<file path="src/rtl/uart_rx_fifo.sv">
// uart_rx_fifo
//   Receive-side byte buffer behind the UART receiver FSM. Each completed
//   frame (one-cycle wr_valid strobe) is stored together with its frame-error
//   flag in a circular FIFO. The core drains it through rd_en and gets a
//   registered result one cycle later, marked by a one-cycle rd_valid pulse.
//
// Ports
//   clk, rst_n          : clock, synchronous active-low reset
//   wr_data/wr_ferr     : byte and frame-error flag from the receiver
//   wr_valid            : one-cycle strobe qualifying wr_data/wr_ferr
//   rd_en               : read request from the core
//   rd_data/rd_ferr     : registered read result (held between reads)
//   rd_valid            : one-cycle pulse, rd_data/rd_ferr just updated
//   empty/full/count    : fill level, all decoded from the registered count
//   overrun             : sticky, a write was dropped because of a full FIFO
//   clr_overrun         : one-cycle clear of overrun (a same-cycle drop wins)
module uart_rx_fifo #(
  parameter int DEPTH_LOG2 = 4,
  parameter int DATA_WIDTH = 8
) (
  input  logic                  clk,
  input  logic                  rst_n,
  input  logic [DATA_WIDTH-1:0] wr_data,
  input  logic                  wr_ferr,
  input  logic                  wr_valid,
  input  logic                  rd_en,
  output logic [DATA_WIDTH-1:0] rd_data,
  output logic                  rd_ferr,
  output logic                  rd_valid,
  output logic                  empty,
  output logic                  full,
  output logic [DEPTH_LOG2:0]   count,
  output logic                  overrun,
  input  logic                  clr_overrun
);

  localparam int DEPTH = 1 << DEPTH_LOG2;
  localparam logic [DEPTH_LOG2:0] CNT_FULL = (DEPTH_LOG2 + 1)'(DEPTH);

  typedef struct packed {
    logic                  ferr;
    logic [DATA_WIDTH-1:0] data;
  } entry_t;

  entry_t                mem [DEPTH];
  logic [DEPTH_LOG2-1:0] wr_ptr, rd_ptr;
  logic                  rd_acc, wr_acc, drop;

  assign empty  = (count == '0);
  assign full   = (count == CNT_FULL);

  // A read in the same cycle frees a slot, so a full FIFO still takes the
  // write. An empty FIFO never forwards the incoming byte (no bypass).
  assign rd_acc = rd_en && !empty;
  assign wr_acc = wr_valid && (!full || rd_acc);
  assign drop   = wr_valid && full && !rd_acc;

  // Storage is deliberately not reset; the pointers define what is valid.
  always_ff @(posedge clk) begin
    if (rst_n && wr_acc) mem[wr_ptr] <= '{ferr: wr_ferr, data: wr_data};
  end

  // Pointers wrap naturally at DEPTH (power of two).
  always_ff @(posedge clk) begin
    if (!rst_n) begin
      wr_ptr <= '0;
      rd_ptr <= '0;
      count  <= '0;
    end else begin
      if (wr_acc) wr_ptr <= wr_ptr + 1'b1;
      if (rd_acc) rd_ptr <= rd_ptr + 1'b1;
      case ({wr_acc, rd_acc})
        2'b10:   count <= count + 1'b1;
        2'b01:   count <= count - 1'b1;
        default: count <= count;
      endcase
    end
  end

  // Registered read port; data holds its last value when no read is accepted.
  always_ff @(posedge clk) begin
    if (!rst_n) begin
      rd_data  <= '0;
      rd_ferr  <= 1'b0;
      rd_valid <= 1'b0;
    end else begin
      rd_valid <= rd_acc;
      if (rd_acc) begin
        rd_data <= mem[rd_ptr].data;
        rd_ferr <= mem[rd_ptr].ferr;
      end
    end
  end

  // Sticky overrun; a drop in the same cycle as the clear keeps it set.
  always_ff @(posedge clk) begin
    if (!rst_n)           overrun <= 1'b0;
    else if (drop)        overrun <= 1'b1;
    else if (clr_overrun) overrun <= 1'b0;
  end

endmodule

</file>
<file path="config.mk">
export PLATFORM = ihp-sg13g2
export DESIGN_NAME = uart_rx_fifo
export DESIGN_NICKNAME = d
export VERILOG_FILES = /design/src/rtl/uart_rx_fifo.sv
export SDC_FILE = /design/constraint.sdc
export NUM_CORES = 1
export LEC_CHECK = 0
export ABC_AREA = 1
export BUFFER_PORTS_ARGS = -buffer_cell sg13g2_buf_2
export CORE_ASPECT_RATIO = 0.5
export CORE_UTILIZATION = 55
export CTS_CLUSTER_SIZE = 8
export DETAILED_ROUTE_END_ITERATION = 10
export PLACE_DENSITY_LB_ADDON = 0.08
export REMOVE_ABC_BUFFERS = 1
export SYNTH_ARGS = -nofsm -noshare
export SYNTH_HDL_FRONTEND = slang
export SYNTH_SLANG_ARGS = --single-unit
</file>
<file path="constraint.sdc">
create_clock -name clk -period 2.9 [get_ports clk]
set_input_delay 0.29 -clock clk [delete_from_list [all_inputs] [get_ports clk]]
set_output_delay 0.29 -clock clk [all_outputs]
set_load 0.05 [all_outputs]
</file>
Word level (Yosys, flattened, before mapping). Memory sizes are Yosys's and may differ from the RTL's. A register that Yosys moved wholly into a read port is not among the register bits. Cells that the tools add are included.

Flip-flop bits (word level): 15. Memory bits (writable): 144. Bits of input ports: 14. Word-level logic and storage cells: 31. Memories kept: 1.

Memories: mem (words 16, width 9, read ports 1, clocked after memory_dff 1, wr ports 1, RTL line 45) `entry_t mem [DEPTH];`.

$add $sub $neg: 4. Equality and inequality tests: 3. Multiplexer cells: 5. Reduce and logical (&&, ||, !) cells: 13.

Operators by type and width (number): case mux 5 bit (2 select lines) (1); adder 4 x 1 -> 4 bit, second input constant (2); adder 5 x 1 -> 5 bit, second input constant (1); equality test 5 bit, second input constant (1); logical AND 1 bit (5); zero test 5 bit (1); subtractor 5 x 1 -> 5 bit, second input constant (1); zero test 1 bit (4); two-way mux 1 bit (4); nonzero test 2 bit (2); equality test 2 x 1 -> 1 bit, second input constant (1); equality test 2 bit, second input constant (1); logical OR 1 bit (1).

Logic depth before layout (Yosys ltp). Gate-level depths: netlist of the first run.

Word-level depth: 8. Gate-level depth with buffers: 15. Gate-level depth less buffers: 13.

Worst setup path after synthesis of the first run. Ideal clock, no wire load.

Path kind: register to register. From: register count[0]. To: memory mem[11][7] (netlist bit). Data arrival time: 1305 ps. Required time: 2772 ps. Setup slack: 1466 ps. Stages on the path, launching flop included: 16. Path buffers: 2. Path through: dfrbpq_1 nor2_2 nand2_2 nor2_2 nand2_2 nand2_2 nor2_2 inv_2 nor2_2 inv_2 nor2_2 nand2_2 buf_8 buf_16 nand2_1 o21ai_1.

RTL lines: start, declared (RTL line 32) `output logic [DEPTH_LOG2:0] count,`; start signal, assigned (RTL line 73) `2'b10: count <= count + 1'b1;`; start signal, assigned (RTL line 74) `2'b01: count <= count - 1'b1;`; start signal, assigned (RTL line 75) `default: count <= count;`; equality test 5 bit (RTL line 50) `assign full = (count == CNT_FULL);`; via full (RTL line 31) `output logic full,`; zero test 1 bit (RTL line 55) `assign wr_acc = wr_valid && (!full || rd_acc);`; logical OR 1 bit (RTL line 55); logical AND 1 bit (RTL line 55); logical AND 1 bit (RTL line 60) `if (rst_n && wr_acc) mem[wr_ptr] <= '{ferr: wr_ferr, data: wr_data};`; two-way mux 1 bit (RTL line 60); two-way mux 1 bit (implied by the code) (RTL line 60); end, declared (RTL line 45).

The timed path passes the listed nets, and every way through them passes these cells.

==> metrics.md, run 1 <==
| Metric | Value |
|---|---|
| Avg Cell Area, Syn | roughly 17 µm² |
| Initial Util | about 56% |
| Die width | 267 µm |
| CTS resizes | 0 |
| Hold Vio Cnt, Final | 0 |
| Max VDD drop | about 0.0073 V |
| Synth Instances | a little under 900 |
| Vias in the first global route | just under 7,000 |
| Sequential cell area fraction in the yosys report | a little under three fifths |
| R2R Setup Slk | ~1.1 ns |
| Net Sw Frac | roughly a fifth |
| PnR worst setup slack | ~1.1 ns |
| Status | finished with violations |
| Clock transition at path regs | approximately 0.03 ns |
| Reg2reg path depth | 11 |
| Worst slew margin | ~85% |
| Number of diodes | 0 |
| Failing checks | max-fanout violations |
| Seq cells post-synth | about 170 |
| Multi-input logic area | 5280 µm² |
| Syn-to-layout area delta | 17.7% |
| Routed wire length | about 29,000 µm |
| FF-to-FF End | rd_data[6]$_SDFFE_PN0P_ |
| Iteration-0 DRC Markers | ~350 |
| Compound-Gate Fraction of Synth Area | between 15 and 20% |
| # placed instances | around 1,100 |
| Pre-CTS WS | around 1.2 ns |
| Port Buf Inserts | 31 |
| Grt ovf | 0 |
| Core Area | 26,200 µm² |
| Post-synth top cells | nand2_1, o21ai_1, dfrbpq_1, nand3_1, nand2b_1 |
| Clock Sinks | between 150 and 200 |
| Non-Filler Instances | between 1,000 and 1,500 |
| Synth area leader | dfrbpq_1 |
| Via count | 6,596 |
| Worst-path maximum fanout | 8 |
| RSZ-0062 raised after global routing | false |
| Main combinational cell family by area after synthesis | simple AND/OR/NAND/NOR gates |
| WS Path Type | reg -> reg |
| CTS Hold Bufs | 0 |
| Psw | ~1.3 mW |
| Clock Tree Root | buf_8 |
| Gr usage total | about a tenth |
| Share of cells above drive strength 1 | 9.93% |
| Register area | ~8200 µm² |
| Final setup skew | a little under 0.007 ns |
| Power per cell area | approximately 380 nW/µm² |
| Pleak | approximately 650 nW |
| ANT nets after route | 0 |
| Fin nets | 1,166 |
| Total number of H-tree levels | 5 |
| Worst-Skew Late Latency | about 0.37 ns |
| CTS max path bufs | 3 |
| Fin crit share | 61.4% |
| Wire length per cell | 24.7 µm |
| Slew Viols, Final | 0 |
| Drt drc | 0 |
| Antenna violations before repair | 0 |
| XOR/XNOR Fraction of Synth Area | 0.294% |
| MaxCap Viol Count | 0 |
| Via density | around 5.7 |
| Filler cell count | between 1,000 and 1,500 |
| First drt pass iteration count | 4 |
| Top cells by area, synth | dfrbpq_1, o21ai_1, nand2_1 |
| CTS buffer count | 49 |
| Die footprint | 40,300 µm² |
| Yosys warns | 1 |
| Final setup fails | 0 |
| Syn Std Cell Area | between 10,000 and 15,000 µm² |
| CP startpoint | rd_ptr[1]$_SDFFE_PN0P_ |
| Crit path capture | rd_data[6]$_SDFFE_PN0P_ |
| Clock share of power | around 36% |
| Worst-Margin Slew | roughly 0.37 ns |
| Worst setup SP type | register |
| Largest net degree at the start of global routing | 17 |
| Critical Path RT | approximately 3.1 ns |
| Primary FF master, synth | dfrbpq_1 |
| Die Ht | approximately 150 µm |
| First-pass GRT wire length | 45,300 µm |
| Mux contribution to synthesized area | 0% |
| Post-synthesis simple-gate area fraction | between 10% and 20% |
| Logic pwr share | 10.6% |
| Seq pwr share | a little over half |
| Max Clock Freq | around 560 MHz |
| Tapcell count | 0 |
| Top Ports | 32 |
| Synth cell types | 28 |
| Post-CTS setup repair buffer count | 0 |
| TritonCTS clock tree | built |
| Period minus WS final | about 1.8 ns |
| Setup TNS | 0 ns |
| DP Wirelength | about 21,000 µm |
| CP endpoint kind | register |
| Pins over their fanout limit | 1 |
| Crit path arrival time | ~2.0 ns |
| Worst hold path class | in -> reg |
| Site Rows | 30 |
| Count leader, synth | nand2_1 |
| Final GP Congestion | between 0.4 and 0.5 |
| R2R Path Start | rd_ptr[1]$_SDFFE_PN0P_ |
| Internal | around 5.3 mW |
| Share of the synthesized area in the top cell type | 55.6% |
==> worst max-delay path, cell delays in order (launching register included) <==
cell	delay [ns]
dfrbpq_1	0.20
inv_2	0.09
nor2_1	0.32
buf_1	0.24
buf_1	0.20
buf_1	0.17
a22oi_1	0.09
o21ai_1	0.06
a21oi_1	0.08
nor2_1	0.07
a21oi_1	0.05
a21oi_1	0.07
==> per-stage QoR <==
stage | hold slack [ns] | power, mW | area, µm² | util [%]
4_1_cts | 0.0982 | 6.65 | 17400 | 66.4
3_3_place_gp | 0.275 | 4.23 | 15900 | 60.5
5_1_grt | 0.0988 | 6.85 | 17400 | 66.4
3_5_place_dp | 0.281 | 4.24 | 15900 | 60.5
6_report | 0.120 | 6.64 | 17400 | 66.4
2_1_floorplan | 0.266 | 3.99 | 15000 | -
==> kinds of logic (layout without fill, tap and decap cells) <==
| logic type | count (synthesis) | after routing |
|---|---|---|
| XOR/XNOR | 3 | 3 |
| buffers and inverters | 103 | 211 |
| flip-flops | 168 | 168 |
| AO/OA/AOI/OAI | 250 | 250 |
| other | 1 | 168 |
| AND/OR/NAND/NOR | 358 | 358 |
==> area by class of cell <==
class                           instances  share of cell area (%)
Clock buffer                           49                    8.63
Clock inverter                          8                   0.250
Inverter                               35                    1.29
Multi-Input combinational cell        611                    30.3
Sequential cell                       168                    47.2
Tie cell                              168                    7.00
Timing Repair Buffer                  119                    5.29
==> power groups by stage <==
stage	Combinational [mW]	Sequential, mW	Clock (mW)
after floorplan	0.400	3.59	0
after global placement	0.681	3.55	0
after detailed placement	0.691	3.55	0
after CTS	0.696	3.52	2.43
after global routing	0.780	3.54	2.54
final	0.701	3.52	2.42
==> worst min path at each step <==
| stage | from | end | slack (ns) | depth (start not counted) |
|---|---|---|---|---|
| 6_report | wr_data[4] | mem[11][4]$_DFFE_PP_ | 0.12 | 3 |
| 5_1_grt | wr_valid | overrun$_SDFFE_PN0P_ | 0.1 | 3 |
| 4_1_cts | wr_data[5] | mem[1][5]$_DFFE_PP_ | 0.1 | 3 |
| 3_5_place_dp | mem[1][1]$_DFFE_PP_ | mem[1][1]$_DFFE_PP_ | 0.28 | 2 |
| 3_3_place_gp | mem[8][2]$_DFFE_PP_ | mem[8][2]$_DFFE_PP_ | 0.28 | 2 |
| 2_1_floorplan | mem[0][0]$_DFFE_PP_ | mem[0][0]$_DFFE_PP_ | 0.27 | 2 |
==> registers in the layout (all words and copies together), names as in the netlist <==
signal    flops
count         5
mem         144
overrun       1
rd_data       8
rd_ferr       1
rd_ptr        4
rd_valid      1
wr_ptr        4
==> per-layer routing <==
| metal | GRT usage, % | routed length (µm) | vias up |
|---|---|---|---|
| Metal3 | 16.8 | 14100 | 118 |
| Metal2 | 22.1 | 13800 | 3011 |
| Metal4 | 0.124 | 676 | 2 |
| Metal5 | 0 | 28 | - |
| Metal1 | - | - | 3465 |
==> cells in the final DEF (no fill, tap or decap) <==
master    Yosys  layout
buf_2        11      32
nor3_2        1       1
nor3_1        2       2
buf_8        16      33
inv_1        18      26
nand3_1      65      65
or2_1         1       1
a21oi_1      48      48
tiehi         1     168
dfrbpq_1    168     168
nor2_2        9       9
o21ai_1     182     182
nand2b_1     51      51
buf_16        4      16
buf_1        19      87
a21o_1        1       1
a221oi_1     10      10
inv_2        16      16
inv_4         1       1
nand2_2       7       7
xnor2_1       3       3
nand2_1     190     190
nor2_1       23      23
and2_1        5       5
a22oi_1       9       9
nor2b_1       4       4
(Power assumes the default switching activity.)
==> inputs of run 2 (changes only) <==
clock period = 1.5 ns   (was 2.9 ns; I/O delays follow)
==> run 2 against run 1 <==
Compared with the run above:
- the flow still finishes with violations (max-fanout violations)
- wire length increased by 3.8%
- register-to-register slack got worse by 1.0 ns
- sequential power increased by 93%
- core utilization increased by 2.3 points
- power increased by 95%
- design area increased by 3.5%
- largest cell class unchanged
==> metrics.md, run 2 (synthesis gave the netlist of run 1 again) <==
| Metric | Value |
|---|---|
| Period minus WS final | 1.43 ns |
| Reg2reg path depth | 11 |
| Max FFs per register | between 100 and 150 |
| Status | finished with violations |
| Crit path arrival time | between 1.5 and 2 ns |
| Max VDD drop | between 0.015 and 0.02 V |
| Routed wire length | just under 30,000 µm |
| Hold Vio Cnt, Final | 0 |
| Die Ht | approximately 150 µm |
| CP endpoint kind | register |
| Clock Tree Root | buf_8 |
| FF-to-FF End | mem[8][8]$_DFFE_PP_ |
| Gr usage total | approximately 9.9% |
| Drt drc | 0 |
| Setup TNS | 0 ns |
| Worst hold path class | in -> reg |
| Wire length per cell | about 25 µm |
| Port Buf Inserts | 31 |
| Worst-Skew Late Latency | 0.36 ns |
| CTS buffer count | just under 50 |
| Largest net degree at the start of global routing | 17 |
| Share of cells above drive strength 1 | 13.5% |
| Core Area | between 20,000 and 30,000 µm² |
| Tapcell count | 0 |
| Top Ports | 32 |
| Via density | 5.64 |
| First drt pass iteration count | 4 |
| Vias in the first global route | 6,877 |
| Most frequent cells in the layout | o21ai_1, nand2_1, dfrbpq_1, tiehi, buf_1 |
| Clock Sinks | between 150 and 200 |
| Number of diodes | 0 |
| MaxCap Viol Count | 0 |
| Antenna violations before repair | 0 |
| DP Wirelength | around 22,000 µm |
| Final setup skew | around 0.0062 ns |
| ANT nets after route | 0 |
| Iteration-0 DRC Markers | 465 |
| Final GP Congestion | 0.478 |
| CTS max path bufs | 3 |
| Via count | 6,756 |
| Largest reg by FF count | mem |
| CP startpoint | count[1]$_SDFFE_PN0P_ |
| Pre-CTS WS | 0.0286 ns |
| R2R Path Start | count[1]$_SDFFE_PN0P_ |
| Filler cell count | roughly 1,300 |
| Critical Path RT | between 1.5 and 2 ns |
| R2R Setup Slk | between 0.07 and 0.08 ns |
| Pleak | around 620 nW |
| Slew Viols, Final | 0 |
| Worst-Margin Slew | just over 0.3 ns |
| TritonCTS clock tree | built |
| WS Path Type | reg -> reg |
| Final instance area | 18,000 µm² |
| Failing checks | max-fanout violations |
| Die width | ~270 µm |
| Final setup fails | 0 |
| First-pass GRT wire length | between 40,000 and 50,000 µm |
| Max Clock Freq | roughly 700 MHz |
| RSZ-0062 raised after global routing | true |
| Power per cell area | roughly 720 nW/µm² |
| Worst slew margin | 87.8% |
| Fin nets | between 1,000 and 1,500 |
| Worst setup SP type | register |
| PnR worst setup slack | between 0.07 and 0.08 ns |
| Syn-to-layout area delta | 21.8% |
| Pins over their fanout limit | 1 |
| Fin crit share | between 90% and 100% |
| Commonest non-fill, non-tap cell in the layout | o21ai_1 |
| Clock transition at path regs | 0.03 ns |
| Worst-path maximum fanout | 7 |
| Pwr Total | 12.9 mW |
| Site Rows | 30 |
| Grt ovf | 0 |
| Placed Area | 16,200 µm² |
| Die footprint | approximately 40,000 µm² |
| Crit path capture | mem[8][8]$_DFFE_PP_ |
| Biggest regs | mem (144), rd_data (8), count (5) |
| WHS | 0.124 ns |
| Total number of H-tree levels | 5 |
| Initial Util | between 50% and 60% |
==> run 2: what timing repair did <==
item,4_1_cts,5_1_grt
hold buffers,11,1
gates resized for setup,0,23
endpoints found under the hold margin,15,1
endpoints found under the setup margin,0,74
setup buffers,0,1
==> run 2: final cells by class <==
class	instances	area, µm²	area share, %
flip-flops and latches	168	8230	45.6
multi-input cells	611	5320	29.5
clock buffers	49	1500	8.34
repair buffers	158	1490	8.27
tie cells	168	1220	6.76
inverters	35	225	1.25
clock inverters	8	43.5	0.241
==> run 2: power by group <==
group / internal [mW] / switching (mW)
combinational: 0.531 / 0.952
sequential: 6.63 / 0.161
clock: 3.18 / 1.49
==> run 2: how the worst min path moves through the flow <==
stage | from | end | cells after the start
floorplan | rst_n | count[4]$_SDFFE_PN0P_ | 2
global placement | mem[13][1]$_DFFE_PP_ | mem[13][1]$_DFFE_PP_ | 2
detailed placement | mem[12][1]$_DFFE_PP_ | mem[12][1]$_DFFE_PP_ | 2
CTS | wr_data[1] | mem[9][1]$_DFFE_PP_ | 3
global route | rd_en | wr_ptr[0]$_SDFFE_PN0P_ | 5
finish | rd_en | wr_ptr[0]$_SDFFE_PN0P_ | 5
==> run 2: critical path, cell delays in order (launching register included) <==
cell      delay, ns
dfrbpq_1       0.21
nor2_2         0.06
nand2_2        0.04
nor2_2         0.05
nand2_2        0.03
nand2_2        0.07
inv_2          0.04
nand3_1        0.14
nor2_2         0.19
nand2_2        0.19
buf_1          0.16
o21ai_1        0.11
==> run 2: stage by stage <==
stage                     utilization [%]  cells
final                                68.7   1197
after detailed placement             61.8   1127
after CTS                            68.3   1195
after global routing                 68.7   1197
after floorplan                         -    982
after global placement               61.8   1127
==> run 2: layer usage <==
layer / wire [µm] / share of wire, % / GRT usage, %
Metal5: 0 / 0 / 0
Metal4: 786 / 2.7 / 0.124
Metal3: 14300 / 48 / 17.0
Metal2: 14600 / 49 / 23.3
==> inputs of run 3 (changes only) <==
GPL_TIMING_DRIVEN = 0   (was not set)
==> run 3 against run 2 <==
Compared with the run above:
- the flow still finishes with violations (max-fanout violations)
- power rose by 0.68%
- core utilization up 0.82 points
- wire length grew 7.6%
- setup slack gained 0.017 ns
- clock power about the same
- non-clock buffer count increased by 3
- global-route usage rose by 0.76 points
- sequential share of layout area decreased by 0.48 points
- sequential cell count stayed put
- maximum frequency grew 1.2%
==> metrics.md, run 3 (synthesis gave the netlist of run 1 again) <==
| Metric | Value |
|---|---|
| Max FFs per register | around 140 |
| Hold Vio Cnt, Final | 0 |
| MaxCap Viol Count | 0 |
| Pins over their fanout limit | 1 |
| First-pass GRT wire length | about 48,000 µm |
| Wire length per cell | around 27 µm |
| Slew Viols, Final | 0 |
| WS Path Type | reg -> reg |
| Tapcell count | 0 |
| Clock Tree Root | buf_8 |
| Worst setup SP type | register |
| Total number of H-tree levels | 5 |
| Period minus WS final | roughly 1.4 ns |
| Grt ovf | 0 |
| Biggest regs | mem (144), rd_data (8), count (5) |
| R2R Path Start | count[1]$_SDFFE_PN0P_ |
| Worst-Margin Slew | between 0.2 and 0.3 ns |
| Clock Sinks | 168 |
| Pre-CTS WS | -0.667 ns |
| Crit path capture | mem[12][1]$_DFFE_PP_ |
| Max Clock Freq | a little over 700 MHz |
| CP startpoint | count[1]$_SDFFE_PN0P_ |
| Final setup fails | 0 |
| TritonCTS clock tree | built |
| Commonest non-fill, non-tap cell in the layout | o21ai_1 |
| Top Ports | 32 |
| PnR worst setup slack | 0.0905 ns |
| R2R Setup Slk | 0.09 ns |
| CP endpoint kind | register |
| Final setup skew | between 0.006 and 0.007 ns |
| Fin crit share | between 90% and 100% |
| Filler cell count | ~1,300 |
| Worst-Skew Late Latency | ~0.37 ns |
| Vias in the first global route | slightly below 7,000 |
| Gr usage total | between 10% and 20% |
| Routed wire length | roughly 32,000 µm |
| Worst hold path class | in -> reg |
| Initial Util | a little under three fifths |
| Iteration-0 DRC Markers | 601 |
| DP Wirelength | between 20,000 and 25,000 µm |
| Via count | approximately 7,000 |
| Clock transition at path regs | ~0.030 ns |
| Pleak | between 600 and 700 nW |
| CTS max path bufs | 3 |
| Syn-to-layout area delta | 23.3% |
| Number of diodes | 0 |
| Worst-path maximum fanout | 8 |
| Via density | roughly 5.8 |
| Port Buf Inserts | 31 |
| Share of cells above drive strength 1 | between 10% and 20% |
| Register area | 8240 µm² |
| Core Area | ~26,000 µm² |
| Critical Path RT | 1.73 ns |
| Die footprint | 40,300 µm² |
| Site Rows | 30 |
| Antenna violations before repair | 0 |
| Fin nets | about 1,200 |
| Worst slew margin | around 90% |
| Util after Layout | between 60% and 70% |
| Largest net degree at the start of global routing | 17 |
| Status | finished with violations |
| Final GP Congestion | around 0.47 |
| Power per cell area | approximately 710 nW/µm² |
| Largest reg by FF count | mem |
| CTS buffer count | 49 |
| Failing checks | max-fanout violations |
| Most frequent cells in the layout | o21ai_1, nand2_1, tiehi |
| Drt drc | 0 |
| Max VDD drop | 0.00890 V |
| Multi-input logic area | roughly 5300 µm² |
| FF-to-FF End | mem[12][1]$_DFFE_PP_ |
| Setup TNS | 0 ns |
| Crit path arrival time | roughly 1.6 ns |
| Hold wc startpoint | rd_en |
| Die Ht | roughly 150 µm |
| Reg2reg path depth | 13 |
| Die width | ~270 µm |
| ANT nets after route | 0 |
| First drt pass iteration count | 5 |
run 3: worst min-delay path by stage:
stage	slack (ns)	cells after the start	to
final	0.07	5	rd_valid$_SDFF_PN0_
after global routing	0.06	5	rd_valid$_SDFF_PN0_
after CTS	0.11	5	wr_ptr[0]$_SDFFE_PN0P_
after detailed placement	0.28	2	mem[9][4]$_DFFE_PP_
after global placement	0.28	2	mem[0][1]$_DFFE_PP_
after floorplan	0.24	2	count[4]$_SDFFE_PN0P_
run 3: cell type report:
cell class,count,area share (%)
flip-flops and latches,168,45.1
multi-input cells,611,29.3
repair buffers,161,9.09
clock buffers,49,8.24
tie cells,168,6.68
inverters,35,1.30
clock inverters,8,0.239
run 3: timing repair:
action,CTS,global route
endpoints found under the hold margin,3,0
setup buffers,10,23
pin swaps,7,7
setup endpoints to repair,126,123
resized for setup,91,37
hold buffers,4,0
run 3: power breakdown:
part           switching, mW  internal, mW
sequential             0.151          6.64
clock                   1.50          3.18
combinational          0.993         0.569
total                   2.65          10.4
run 3: worst max-delay path, stage by stage (launching register included):
cell	delay, ns
dfrbpq_2	0.20
nor2_2	0.05
nand2_2	0.04
nor2_2	0.04
nand2_2	0.04
nand2_2	0.08
inv_2	0.04
nand3_1	0.07
buf_4	0.10
nor2_2	0.11
buf_1	0.11
nand2_2	0.14
buf_4	0.15
o21ai_1	0.10
run 3: layer usage:
| metal | global-route usage (%) | wire (µm) | up-vias |
|---|---|---|---|
| Metal2 | 25.5 | 15500 | 3185 |
| Metal4 | 0.124 | 1250 | 6 |
| Metal3 | 18.0 | 15000 | 194 |
| Metal1 | - | - | 3551 |
| Metal5 | 0 | 180 | - |
run 3: stage by stage:
stage | instances | hold WS (ns) | instance area, µm² | total power, mW
detailed placement | 1111 | 0.279 | 16000 | 8.22
finish | 1200 | 0.0654 | 18300 | 13.0
floorplan | 982 | 0.236 | 15000 | 7.72
CTS | 1179 | 0.109 | 17900 | 13.0
global placement | 1013 | 0.276 | 15200 | 8.11
global route | 1200 | 0.0602 | 18300 | 13.5
